### src/rtl/fifo_dispatcher_pkg.sv
`default_nettype none
// ============================================================================
//  Module   : fifo_dispatcher_pkg
//  Brief    : Shared state encodings and width helper for the FIFO dispatcher.
//  Revision : 1.0
// ============================================================================
package fifo_dispatcher_pkg;

    typedef logic [1:0] state_t;

    localparam state_t S_IDLE    = 2'd0;
    localparam state_t S_POP     = 2'd1;
    localparam state_t S_WAIT    = 2'd2;
    localparam state_t S_DELIVER = 2'd3;

    // Index width for a requester vector; never narrower than one bit.
    function automatic int grant_w(input int n);
        return (n > 1) ? $clog2(n) : 1;
    endfunction

endpackage
`default_nettype wire

### src/rtl/fifo_dispatcher_rr_picker.sv
`default_nettype none
// ============================================================================
//  Module   : fifo_dispatcher_rr_picker
//  Brief    : Combinational round-robin picker: first set request at or above
//             the pointer, wrapping past the top index.
//  Revision : 1.0
// ============================================================================
module fifo_dispatcher_rr_picker #(
    parameter int NUM_REQ = 2,
    parameter int IDX_W   = 1
) (
    input  logic [NUM_REQ-1:0] i_req,
    input  logic [IDX_W-1:0]   i_ptr,
    output logic [IDX_W-1:0]   o_idx,
    output logic               o_found
);

    logic [2*NUM_REQ-1:0] w_dbl;
    logic [NUM_REQ-1:0]   w_rot;
    logic [IDX_W:0]       w_off;
    logic [IDX_W:0]       w_sum;

    always_comb begin
        // Rotating a doubled copy puts the pointer position at bit 0.
        w_dbl   = {i_req, i_req};
        w_rot   = NUM_REQ'(w_dbl >> i_ptr);
        w_off   = '0;
        o_found = 1'b0;
        for (int i = NUM_REQ - 1; i >= 0; i--) begin
            if (w_rot[i]) begin
                o_found = 1'b1;
                w_off   = (IDX_W + 1)'(i);
            end
        end
        w_sum = {1'b0, i_ptr} + w_off;
        if (w_sum >= (IDX_W + 1)'(NUM_REQ)) begin
            w_sum = w_sum - (IDX_W + 1)'(NUM_REQ);
        end
        o_idx = w_sum[IDX_W-1:0];
    end

endmodule
`default_nettype wire

### src/rtl/fifo_dispatcher.sv
`default_nettype none
// ============================================================================
//  Module   : fifo_dispatcher
//  Brief    : Drains the shared byte FIFO and hands each byte to one of
//             NUM_READERS consumers, chosen round-robin, held until acked.
//  Revision : 1.0
// ============================================================================
module fifo_dispatcher
    import fifo_dispatcher_pkg::*;
#(
    parameter int NUM_READERS = 2,
    parameter int DATA_W      = 8
) (
    input  logic                               i_clk,
    input  logic                               i_reset,
    input  logic                               i_fifo_empty,
    input  logic [DATA_W-1:0]                  i_fifo_data,
    output logic                               o_fifo_re,
    input  logic [NUM_READERS-1:0]             i_req,
    input  logic [NUM_READERS-1:0]             i_ack,
    output logic [NUM_READERS-1:0]             o_valid,
    output logic [DATA_W-1:0]                  o_data,
    output logic [grant_w(NUM_READERS)-1:0]    o_grant_id
);

    localparam int c_grant_w = grant_w(NUM_READERS);
    localparam logic [c_grant_w-1:0]   c_last = c_grant_w'(NUM_READERS - 1);
    localparam logic [NUM_READERS-1:0] c_one  = NUM_READERS'(1);

    state_t                  r_state;
    logic [c_grant_w-1:0]    r_ptr;
    logic [c_grant_w-1:0]    r_grant;
    logic [NUM_READERS-1:0]  r_valid;
    logic [DATA_W-1:0]       r_data;
    logic                    r_fifo_re;

    logic [c_grant_w-1:0]    w_idx;
    logic                    w_found;
    logic [c_grant_w-1:0]    w_ptr_next;

    fifo_dispatcher_rr_picker #(
        .NUM_REQ (NUM_READERS),
        .IDX_W   (c_grant_w)
    ) u_picker (
        .i_req   (i_req),
        .i_ptr   (r_ptr),
        .o_idx   (w_idx),
        .o_found (w_found)
    );

    assign w_ptr_next = (r_grant == c_last) ? '0 : r_grant + 1'b1;

    always_ff @(posedge i_clk) begin
        if (i_reset) begin
            r_state   <= S_IDLE;
            r_ptr     <= '0;
            r_grant   <= '0;
            r_valid   <= '0;
            r_data    <= '0;
            r_fifo_re <= 1'b0;
        end else begin
            r_fifo_re <= 1'b0;
            case (r_state)
                S_IDLE: begin
                    if (w_found && !i_fifo_empty) begin
                        r_grant   <= w_idx;
                        r_fifo_re <= 1'b1;
                        r_state   <= S_POP;
                    end
                end
                S_POP: begin
                    r_state <= S_WAIT;
                end
                S_WAIT: begin
                    // FIFO read data is valid now, one cycle after the pop.
                    r_data  <= i_fifo_data;
                    r_valid <= c_one << r_grant;
                    r_state <= S_DELIVER;
                end
                S_DELIVER: begin
                    // r_valid is one-hot on the grant, so this masks foreign acks.
                    if (|(i_ack & r_valid)) begin
                        r_valid <= '0;
                        r_ptr   <= w_ptr_next;
                        r_state <= S_IDLE;
                    end
                end
                default: begin
                    r_state <= S_IDLE;
                end
            endcase
        end
    end

    assign o_fifo_re  = r_fifo_re;
    assign o_valid    = r_valid;
    assign o_data     = r_data;
    assign o_grant_id = r_grant;

endmodule
`default_nettype wire

### config.mk
export PLATFORM = ihp-sg13g2
export DESIGN_NAME = fifo_dispatcher
export DESIGN_NICKNAME = d
export VERILOG_FILES = /design/src/rtl/fifo_dispatcher_pkg.sv /design/src/rtl/fifo_dispatcher_rr_picker.sv /design/src/rtl/fifo_dispatcher.sv
export SDC_FILE = /design/constraint.sdc
export NUM_CORES = 1
export LEC_CHECK = 0
export ABC_AREA = 1
export ABC_CLOCK_PERIOD_IN_PS = 1990
export BUFFER_PORTS_ARGS = -buffer_cell sg13g2_buf_2
export CAP_MARGIN = 20
export CORE_AREA = 18 18 81 84
export CTS_BUF_LIST = sg13g2_buf_4 sg13g2_buf_8
export CTS_CLUSTER_SIZE = 4
export DETAILED_ROUTE_END_ITERATION = 6
export DIE_AREA = 0 0 99 102
export GPL_TIMING_DRIVEN = 0
export PLACE_DENSITY = 0.63
export SLEW_MARGIN = 20
export SYNTH_ARGS = -nofsm -noshare
export SYNTH_HDL_FRONTEND = slang
export SYNTH_SLANG_ARGS = --single-unit
### constraint.sdc
create_clock -name i_clk -period 1.99 [get_ports i_clk]
set_clock_uncertainty 0.2 [all_clocks]
set_input_delay 0 -clock i_clk [delete_from_list [all_inputs] [get_ports i_clk]]
set_output_delay 0 -clock i_clk [all_outputs]
set_load 0.03 [all_outputs]
==> flow_metrics.py, run 1 <==
metrics = {
    "cts": {
        "root_buffer": "buf_4",
        "cts_num_sinks": 15,
        "clock_latency_ps": 180,
        "cts_resized": 0,
        "clk_path_buf_depth": 2,
        "cts_made_buffers": 5,
        "post_cts.repair.setup_buffers": 0,
        "clk_pin_slew_worst_paths_ps": 40,
        "cts_tree": "built",
        "htree_num_levels": 2,
    },
    "floorplan": {
        "fp.dieW_um": 99,
        "start_util_pct": 32.6,
        "nWellTaps": 0,
        "die_h_um": 102,
        "die_area_sq_um": 10100,
        "num_rows": 17,
        "coreArea_sq_um": 4010,
        "top_level_ports": 27,
    },
    "detailed_routing": {
        "first_pass_iters": 4,
        "antenna_left": 0,
        "routedWlPerCell_um": 19.3,
        "vias": 664,
        "drt_wl_total_um": 2780,
        "drc": 0,
        "drt_iter0_drc": 90,
        "vias_per_cell": 4.61,
    },
    "synth": {
        "synth_seq_cells": 15,
        "yosysUniqueCellTypes": 17,
        "avgSynthCellArea_sq_um": 16.8,
        "synth_seq_area_share_pct": 56.2,
        "synthCells": 78,
        "yosys_most_used_dff": "dfrbpq_1",
        "synth_area_sq_um": 1310,
        "yosysWarnings": 1,
    },
    "setup_path": {
        "critPathKind": "reg2reg",
        "start_kind": "flop",
        "worstPathRequired_ps": 1850,
        "critPathMaxFanout": 8,
        "arrival_ps": 1320,
        "worstSetupEndpointType": "flop",
    },
    "finish": {
        "nFillCells": 244,
        "antennaDiodeCount": 0,
        "nets": 160,
        "design_area_sq_um": 2020,
        "layout-drive-gt1-share_pct": 28.5,
        "syn2layout_area_growth_pct": 54.6,
    },
    "run": {
        "drv_cap": 0,
    },
    "sta": {
        "slew_viol_final": 0,
        "hold_violations": 0,
        "drv_fanout": 0,
        "rsz0062_at_grt": "no",
        "setup_viol": 0,
        "fin_crit_sh_pct": 73.0,
        "fin_setup_tns_ps": 0,
        "tightest_slew_ps": 235,
        "fin_crit_ps": 1450,
        "max_slew_margin_pct": 90.6,
        "max_freq_ghz": 0.688,
    },
    "grt": {
        "antenna_found_initial": 0,
        "grtUsageTotal_pct": 4.46,
        "grt-ovfl-total": 0,
        "grt_pass1_vias": 736,
        "grt_max_degree": 9,
        "grt_pass1_wl_um": 4640,
    },
    "power": {
        "irDropWorstVdd_v": 0.00206,
        "power_frac_comb_pct": 16.4,
        "p_switching_w": 0.000140,
        "p_int_w": 0.000595,
        "p_clk_share_pct": 22.5,
        "p_sw_share_pct": 19.1,
        "p_seq_share_pct": 61.2,
        "p_leak_nw": 136,
        "cellPowerDensity_nw_per_um2": 363,
    },
    "placed_design": {
        "globalplace.congestion": 0.491,
        "portBuffers": 26,
        "dp_hpwl_um": 2100,
        "placed_area_sq_um": 1670,
    },
    "worst_hold_path": {
        "hold_class": "reg2reg",
    },
    "outcome": {
        "status": "complete, no violations",
    },
}
-- worst max-delay path, cell delays in order (launching register included) --
cell and delay (ps):
dfrbpq_1 220, nor2b_2 140, buf_8 90, buf_1 210, buf_16 130, buf_1 190, nand2_2 80, a21oi_2 80
-- through the flow --
step	total power, W	setup slack (ps)	cells	hold slack, ps	utilization (%)
after CTS	0.000744	532	144	121	50.5
after global placement	0.000549	1050	118	-38.5	41.0
after detailed placement	0.000554	546	121	-40.0	41.6
after floorplan	0.000515	1090	92	-150	-
after global routing	0.000775	457	144	143	50.5
final	0.000735	538	144	116	50.5
-- cell usage in the layout (no fill, tap or decap), types with 3 or more instances in the layout --
cell type,Yosys,routed
a21oi_1,11,11
nand2_1,10,10
dlygate4sd3_1,0,17
dfrbpq_1,15,15
tiehi,1,15
buf_2,1,27
buf_4,0,5
o21ai_1,12,12
nor2_1,5,5
inv_1,12,13
buf_1,0,3
-- sequential cells by signal, indices dropped and copies added, names as in the netlist --
signal / cells
o_data: 8
o_fifo_re: 1
o_grant_id: 1
o_valid: 2
r_ptr: 1
r_state: 2
-- final cells by class --
| cell class | instances | area [sq um] | share of cell area [%] |
|---|---|---|---|
| clock inverters | 1 | 5.44 | 0.269 |
| clock buffers | 5 | 72.6 | 3.59 |
| plain buffers | 3 | 78.0 | 3.86 |
| repair buffers | 46 | 535 | 26.5 |
| inverters | 13 | 72.6 | 3.59 |
| tie cells | 15 | 109 | 5.38 |
| flip-flops and latches | 15 | 735 | 36.3 |
| multi-input cells | 46 | 415 | 20.5 |
-- path summary, 6_finish.rpt --
check,startpoint,end,slack (ps),cells after the start
max,r_state[1]$_SDFFE_PP0P_,o_valid[1]$_SDFFE_PP0P_,540,7
min,r_ptr$_SDFFE_PP0P_,r_ptr$_SDFFE_PP0P_,120,2
max reg2reg,r_state[1]$_SDFFE_PP0P_,o_valid[1]$_SDFFE_PP0P_,540,7
min reg2reg,r_ptr$_SDFFE_PP0P_,r_ptr$_SDFFE_PP0P_,120,2
-- power groups by stage --
stage / Combinational [W] / Clock, W / Sequential (W)
2_1_floorplan: 0.0000443 / 0 / 0.000471
3_3_place_gp: 0.0000959 / 0 / 0.000453
3_5_place_dp: 0.0000995 / 0 / 0.000454
4_1_cts: 0.000122 / 0.000172 / 0.000450
5_1_grt: 0.000133 / 0.000191 / 0.000451
6_report: 0.000120 / 0.000165 / 0.000450
-- cell usage after synthesis (2+ instances only) --
| cell | instances | area share [%] |
|---|---|---|
| dfrbpq_1 | 15 | 56 |
| a21oi_2 | 2 | 2.2 |
| inv_1 | 12 | 5.0 |
| nand2_2 | 2 | 1.7 |
| nand2_1 | 10 | 5.5 |
| o21ai_1 | 12 | 8.3 |
| nor2_1 | 5 | 2.8 |
| a21oi_1 | 11 | 7.6 |
-- timing repair --
item                                   4_1_cts  5_1_grt
hold buffers                                17        0
endpoints found under the hold margin       15        0
setup endpoints to repair                    0        0
-- routing by layer --
layer | global-route usage, % | routed length (um) | vias up
Metal5 | 0 | 0 | -
Metal4 | 0 | 17 | 0
Metal3 | 7.10 | 1240 | 4
Metal2 | 11.1 | 1530 | 281
Metal1 | - | - | 379
-- logic make-up (layout without fill, tap and decap cells) --
kind of cell,count (synthesis),count (layout),synth area share [%]
buffers and inverters,16,68,11.5
other,1,15,0.555
and+or+nand+nor,21,21,13.6
AOI/OAI and AO/OA,25,25,18.2
DFF,15,15,56.2
Note: power is estimated with default switching activity, not from simulation.
==> run 2, diff against run 1 <==
--- a/config.mk
+++ b/config.mk
@@ -5,8 +5,8 @@
 export SDC_FILE = /design/constraint.sdc
 export NUM_CORES = 1
 export LEC_CHECK = 0
-export ABC_AREA = 1
-export ABC_CLOCK_PERIOD_IN_PS = 1990
+export ABC_AREA = 0
+export ABC_CLOCK_PERIOD_IN_PS = 1200
 export BUFFER_PORTS_ARGS = -buffer_cell sg13g2_buf_2
 export CAP_MARGIN = 20
 export CORE_AREA = 18 18 81 84
==> constraint.sdc (replaced) <==
create_clock -name i_clk -period 1.2 [get_ports i_clk]
set_clock_uncertainty 0.2 [all_clocks]
set_input_delay 0 -clock i_clk [delete_from_list [all_inputs] [get_ports i_clk]]
set_output_delay 0 -clock i_clk [all_outputs]
set_load 0.03 [all_outputs]
==> run 2 against run 1 <==
  * Critical path type unchanged
  * Count of clock-buffer cells in the layout unchanged
  * Utilization down 3.1 points
  * Sequential cell count unchanged
  * Largest cell class unchanged
  * Cell count down 7.6%
  * Total power up 60%
  * Largest power group unchanged
  * Global-route usage down 0.54 points
  * Final area down 6.2%
  * Critical path depth down 2
  * Synthesized cell count down 9.0%
==> flow_metrics.py, run 2 <==
metrics = {
    "outcome": {
        "status": "complete, no violations",
    },
    "cts": {
        "cts_made_buffers": 5,
        "cts_num_sinks": 15,
        "root_buffer": "buf_4",
        "htree_num_levels": 2,
        "clk_pin_slew_worst_paths_ps": 40,
        "cts_tree": "built",
        "clk_path_buf_depth": 2,
        "clock_latency_ps": 180,
    },
    "grt": {
        "grtUsageTotal_pct": 3.92,
        "antenna_found_initial": 0,
        "grt_pass1_vias": 720,
        "grt_pass1_wl_um": 4260,
        "grt-ovfl-total": 0,
        "grt_max_degree": 9,
    },
    "sta": {
        "rsz0062_at_grt": "no",
        "max_slew_margin_pct": 89.7,
        "drv_fanout": 0,
        "slew_viol_final": 0,
        "fin_setup_tns_ps": 0,
        "fin_crit_sh_pct": 90.1,
        "max_freq_ghz": 0.925,
        "tightest_slew_ps": 259,
        "fin_crit_ps": 1080,
        "hold_violations": 0,
        "setup_viol": 0,
    },
    "synth": {
        "synth_seq_area_share_pct": 59.5,
        "yosysUniqueCellTypes": 20,
        "yosys_most_used_dff": "dfrbpq_1",
        "synth_top_area_share_pct": 59.5,
        "yosys-top-cells-area": "dfrbpq_1, nand2_1, a21oi_1",
        "synthTopCellsByCount": "nand2_1, dfrbpq_1, a21oi_1, nor2_1",
        "yosysWarnings": 1,
        "synthCells": 71,
        "avgSynthCellArea_sq_um": 17.4,
        "synth_most_common_cell": "nand2_1",
        "synth_seq_cells": 15,
        "synth_top_cell_by_area": "dfrbpq_1",
        "synth_area_sq_um": 1240,
    },
    "finish": {
        "layout-drive-gt1-share_pct": 27.1,
        "fin_cells": 133,
        "antennaDiodeCount": 0,
        "final_common_cell": "buf_2",
        "nets": 149,
        "syn2layout_area_growth_pct": 53.6,
        "largest_reg_flops": 8,
        "final_cell_mix": "buf_2, nand2_1, tiehi, dlygate4sd3_1, dfrbpq_1",
    },
    "setup_path": {
        "r2r_end": "o_valid[1]$_SDFFE_PP0P_",
        "start_kind": "flop",
        "worstSetupEndpointType": "flop",
        "crit_end": "o_valid[1]$_SDFFE_PP0P_",
        "ff2ff_setup_slack_ps": 120,
        "worstPathRequired_ps": 1050,
        "r2r_cells": 5,
        "startpoint": "r_state[1]$_SDFFE_PP0P_",
        "reg2reg_from": "r_state[1]$_SDFFE_PP0P_",
        "arrival_ps": 930,
        "critPathMaxFanout": 8,
        "critPathKind": "reg2reg",
    },
    "detailed_routing": {
        "antenna_left": 0,
        "vias_per_cell": 4.77,
        "first_pass_iters": 2,
        "drt_wl_total_um": 2600,
        "drc": 0,
        "drt_iter0_drc": 23,
        "vias": 635,
        "routedWlPerCell_um": 19.5,
    },
    "floorplan": {
        "die_h_um": 102,
        "nWellTaps": 0,
        "die_area_sq_um": 10100,
        "coreArea_sq_um": 4010,
        "fp.dieW_um": 99,
        "start_util_pct": 30.8,
        "top_level_ports": 27,
        "num_rows": 17,
    },
    "placed_design": {
        "portBuffers": 26,
        "placedCellCount": 113,
        "dp_hpwl_um": 1950,
        "globalplace.congestion": 0.483,
    },
    "power": {
        "irDropWorstVdd_v": 0.00658,
        "cellPowerDensity_nw_per_um2": 620,
        "p_leak_nw": 141,
    },
    "run": {
        "drv_cap": 0,
    },
    "worst_hold_path": {
        "hold_class": "reg2reg",
    },
}
==> run 2: changes by cell type after synthesis, moves of 2 or more <==
cell     before  now
nand2_1      10   17
nand2_2       2    0
inv_1        12    3
o21ai_1      12    2
a21oi_2       2    0
a22oi_1       0    3
nand3_1       1    3
==> run 2: cell families (layout without fill, tap and decap cells) <==
family          Yosys count  count (layout)  synth area share, %
simple gates             31              31                 21.0
compound gates           19              19                 15.1
flops                    15              15                 59.5
buf+inv                   5              53                 3.82
other cells               1              15                0.587
==> run 2: worst min-delay path by stage <==
stage / from / endpoint / slack, ps / depth (start not counted)
2_1_floorplan: i_reset / o_data[3]$_SDFFE_PP0P_ / -150 / 1
3_3_place_gp: i_reset / o_data[4]$_SDFFE_PP0P_ / -40 / 2
3_5_place_dp: i_reset / o_data[4]$_SDFFE_PP0P_ / -40 / 2
4_1_cts: o_data[3]$_SDFFE_PP0P_ / o_data[3]$_SDFFE_PP0P_ / 100 / 2
5_1_grt: o_data[5]$_SDFFE_PP0P_ / o_data[5]$_SDFFE_PP0P_ / 120 / 2
6_report: o_data[5]$_SDFFE_PP0P_ / o_data[5]$_SDFFE_PP0P_ / 100 / 2
==> run 2: timing repair <==
action	CTS	global route
endpoints found under the hold margin	14	0
setup endpoints to repair	1	2
resized for setup	1	1
hold buffers	14	0
setup buffers	0	0
pin swaps	0	0
==> run 2: cell type report <==
type                    instances  area, sq um
tie cells                      15          109
repair buffers                 42          481
multi-input cells              50          446
plain buffers                   2         30.8
fillers                       251         2110
inverters                       3         16.3
flip-flops and latches         15          737
clock buffers                   5         72.6
clock inverters                 1         5.44
==> run 2: per-stage QoR <==
step	utilization (%)	worst slack (ps)	hold slack, ps	area (sq um)	total power [W]
after floorplan	-	202	-147	1340	0.000826
after global placement	39.2	215	-39.2	1570	0.000876
after detailed placement	39.6	1.04	-36.0	1590	0.000881
after CTS	47.3	68.7	102	1900	0.00118
after global routing	47.3	31.5	116	1900	0.00122
final	47.3	119	98.7	1900	0.00118
==> run 2: where the power goes <==
| group | internal (W) | switching, W |
|---|---|---|
| logic | 0.0000819 | 0.0000818 |
| registers | 0.000722 | 0.0000191 |
| clock network | 0.000155 | 0.000117 |
| total | 0.000958 | 0.000218 |
==> run 2: critical path, cell delays in order (launching register included) <==
cell and delay [ps]:
dfrbpq_2 220, nor2b_2 150, buf_8 90, buf_2 120
a22oi_1 80, a21oi_1 90
==> run 2: metal layers <==
metal   vias up  wire length [um]  GRT usage, %
Metal5        -                 0             0
Metal2      272              1580          10.5
Metal1      361                 -             -
Metal4        0                 1             0
Metal3        2              1020          5.69
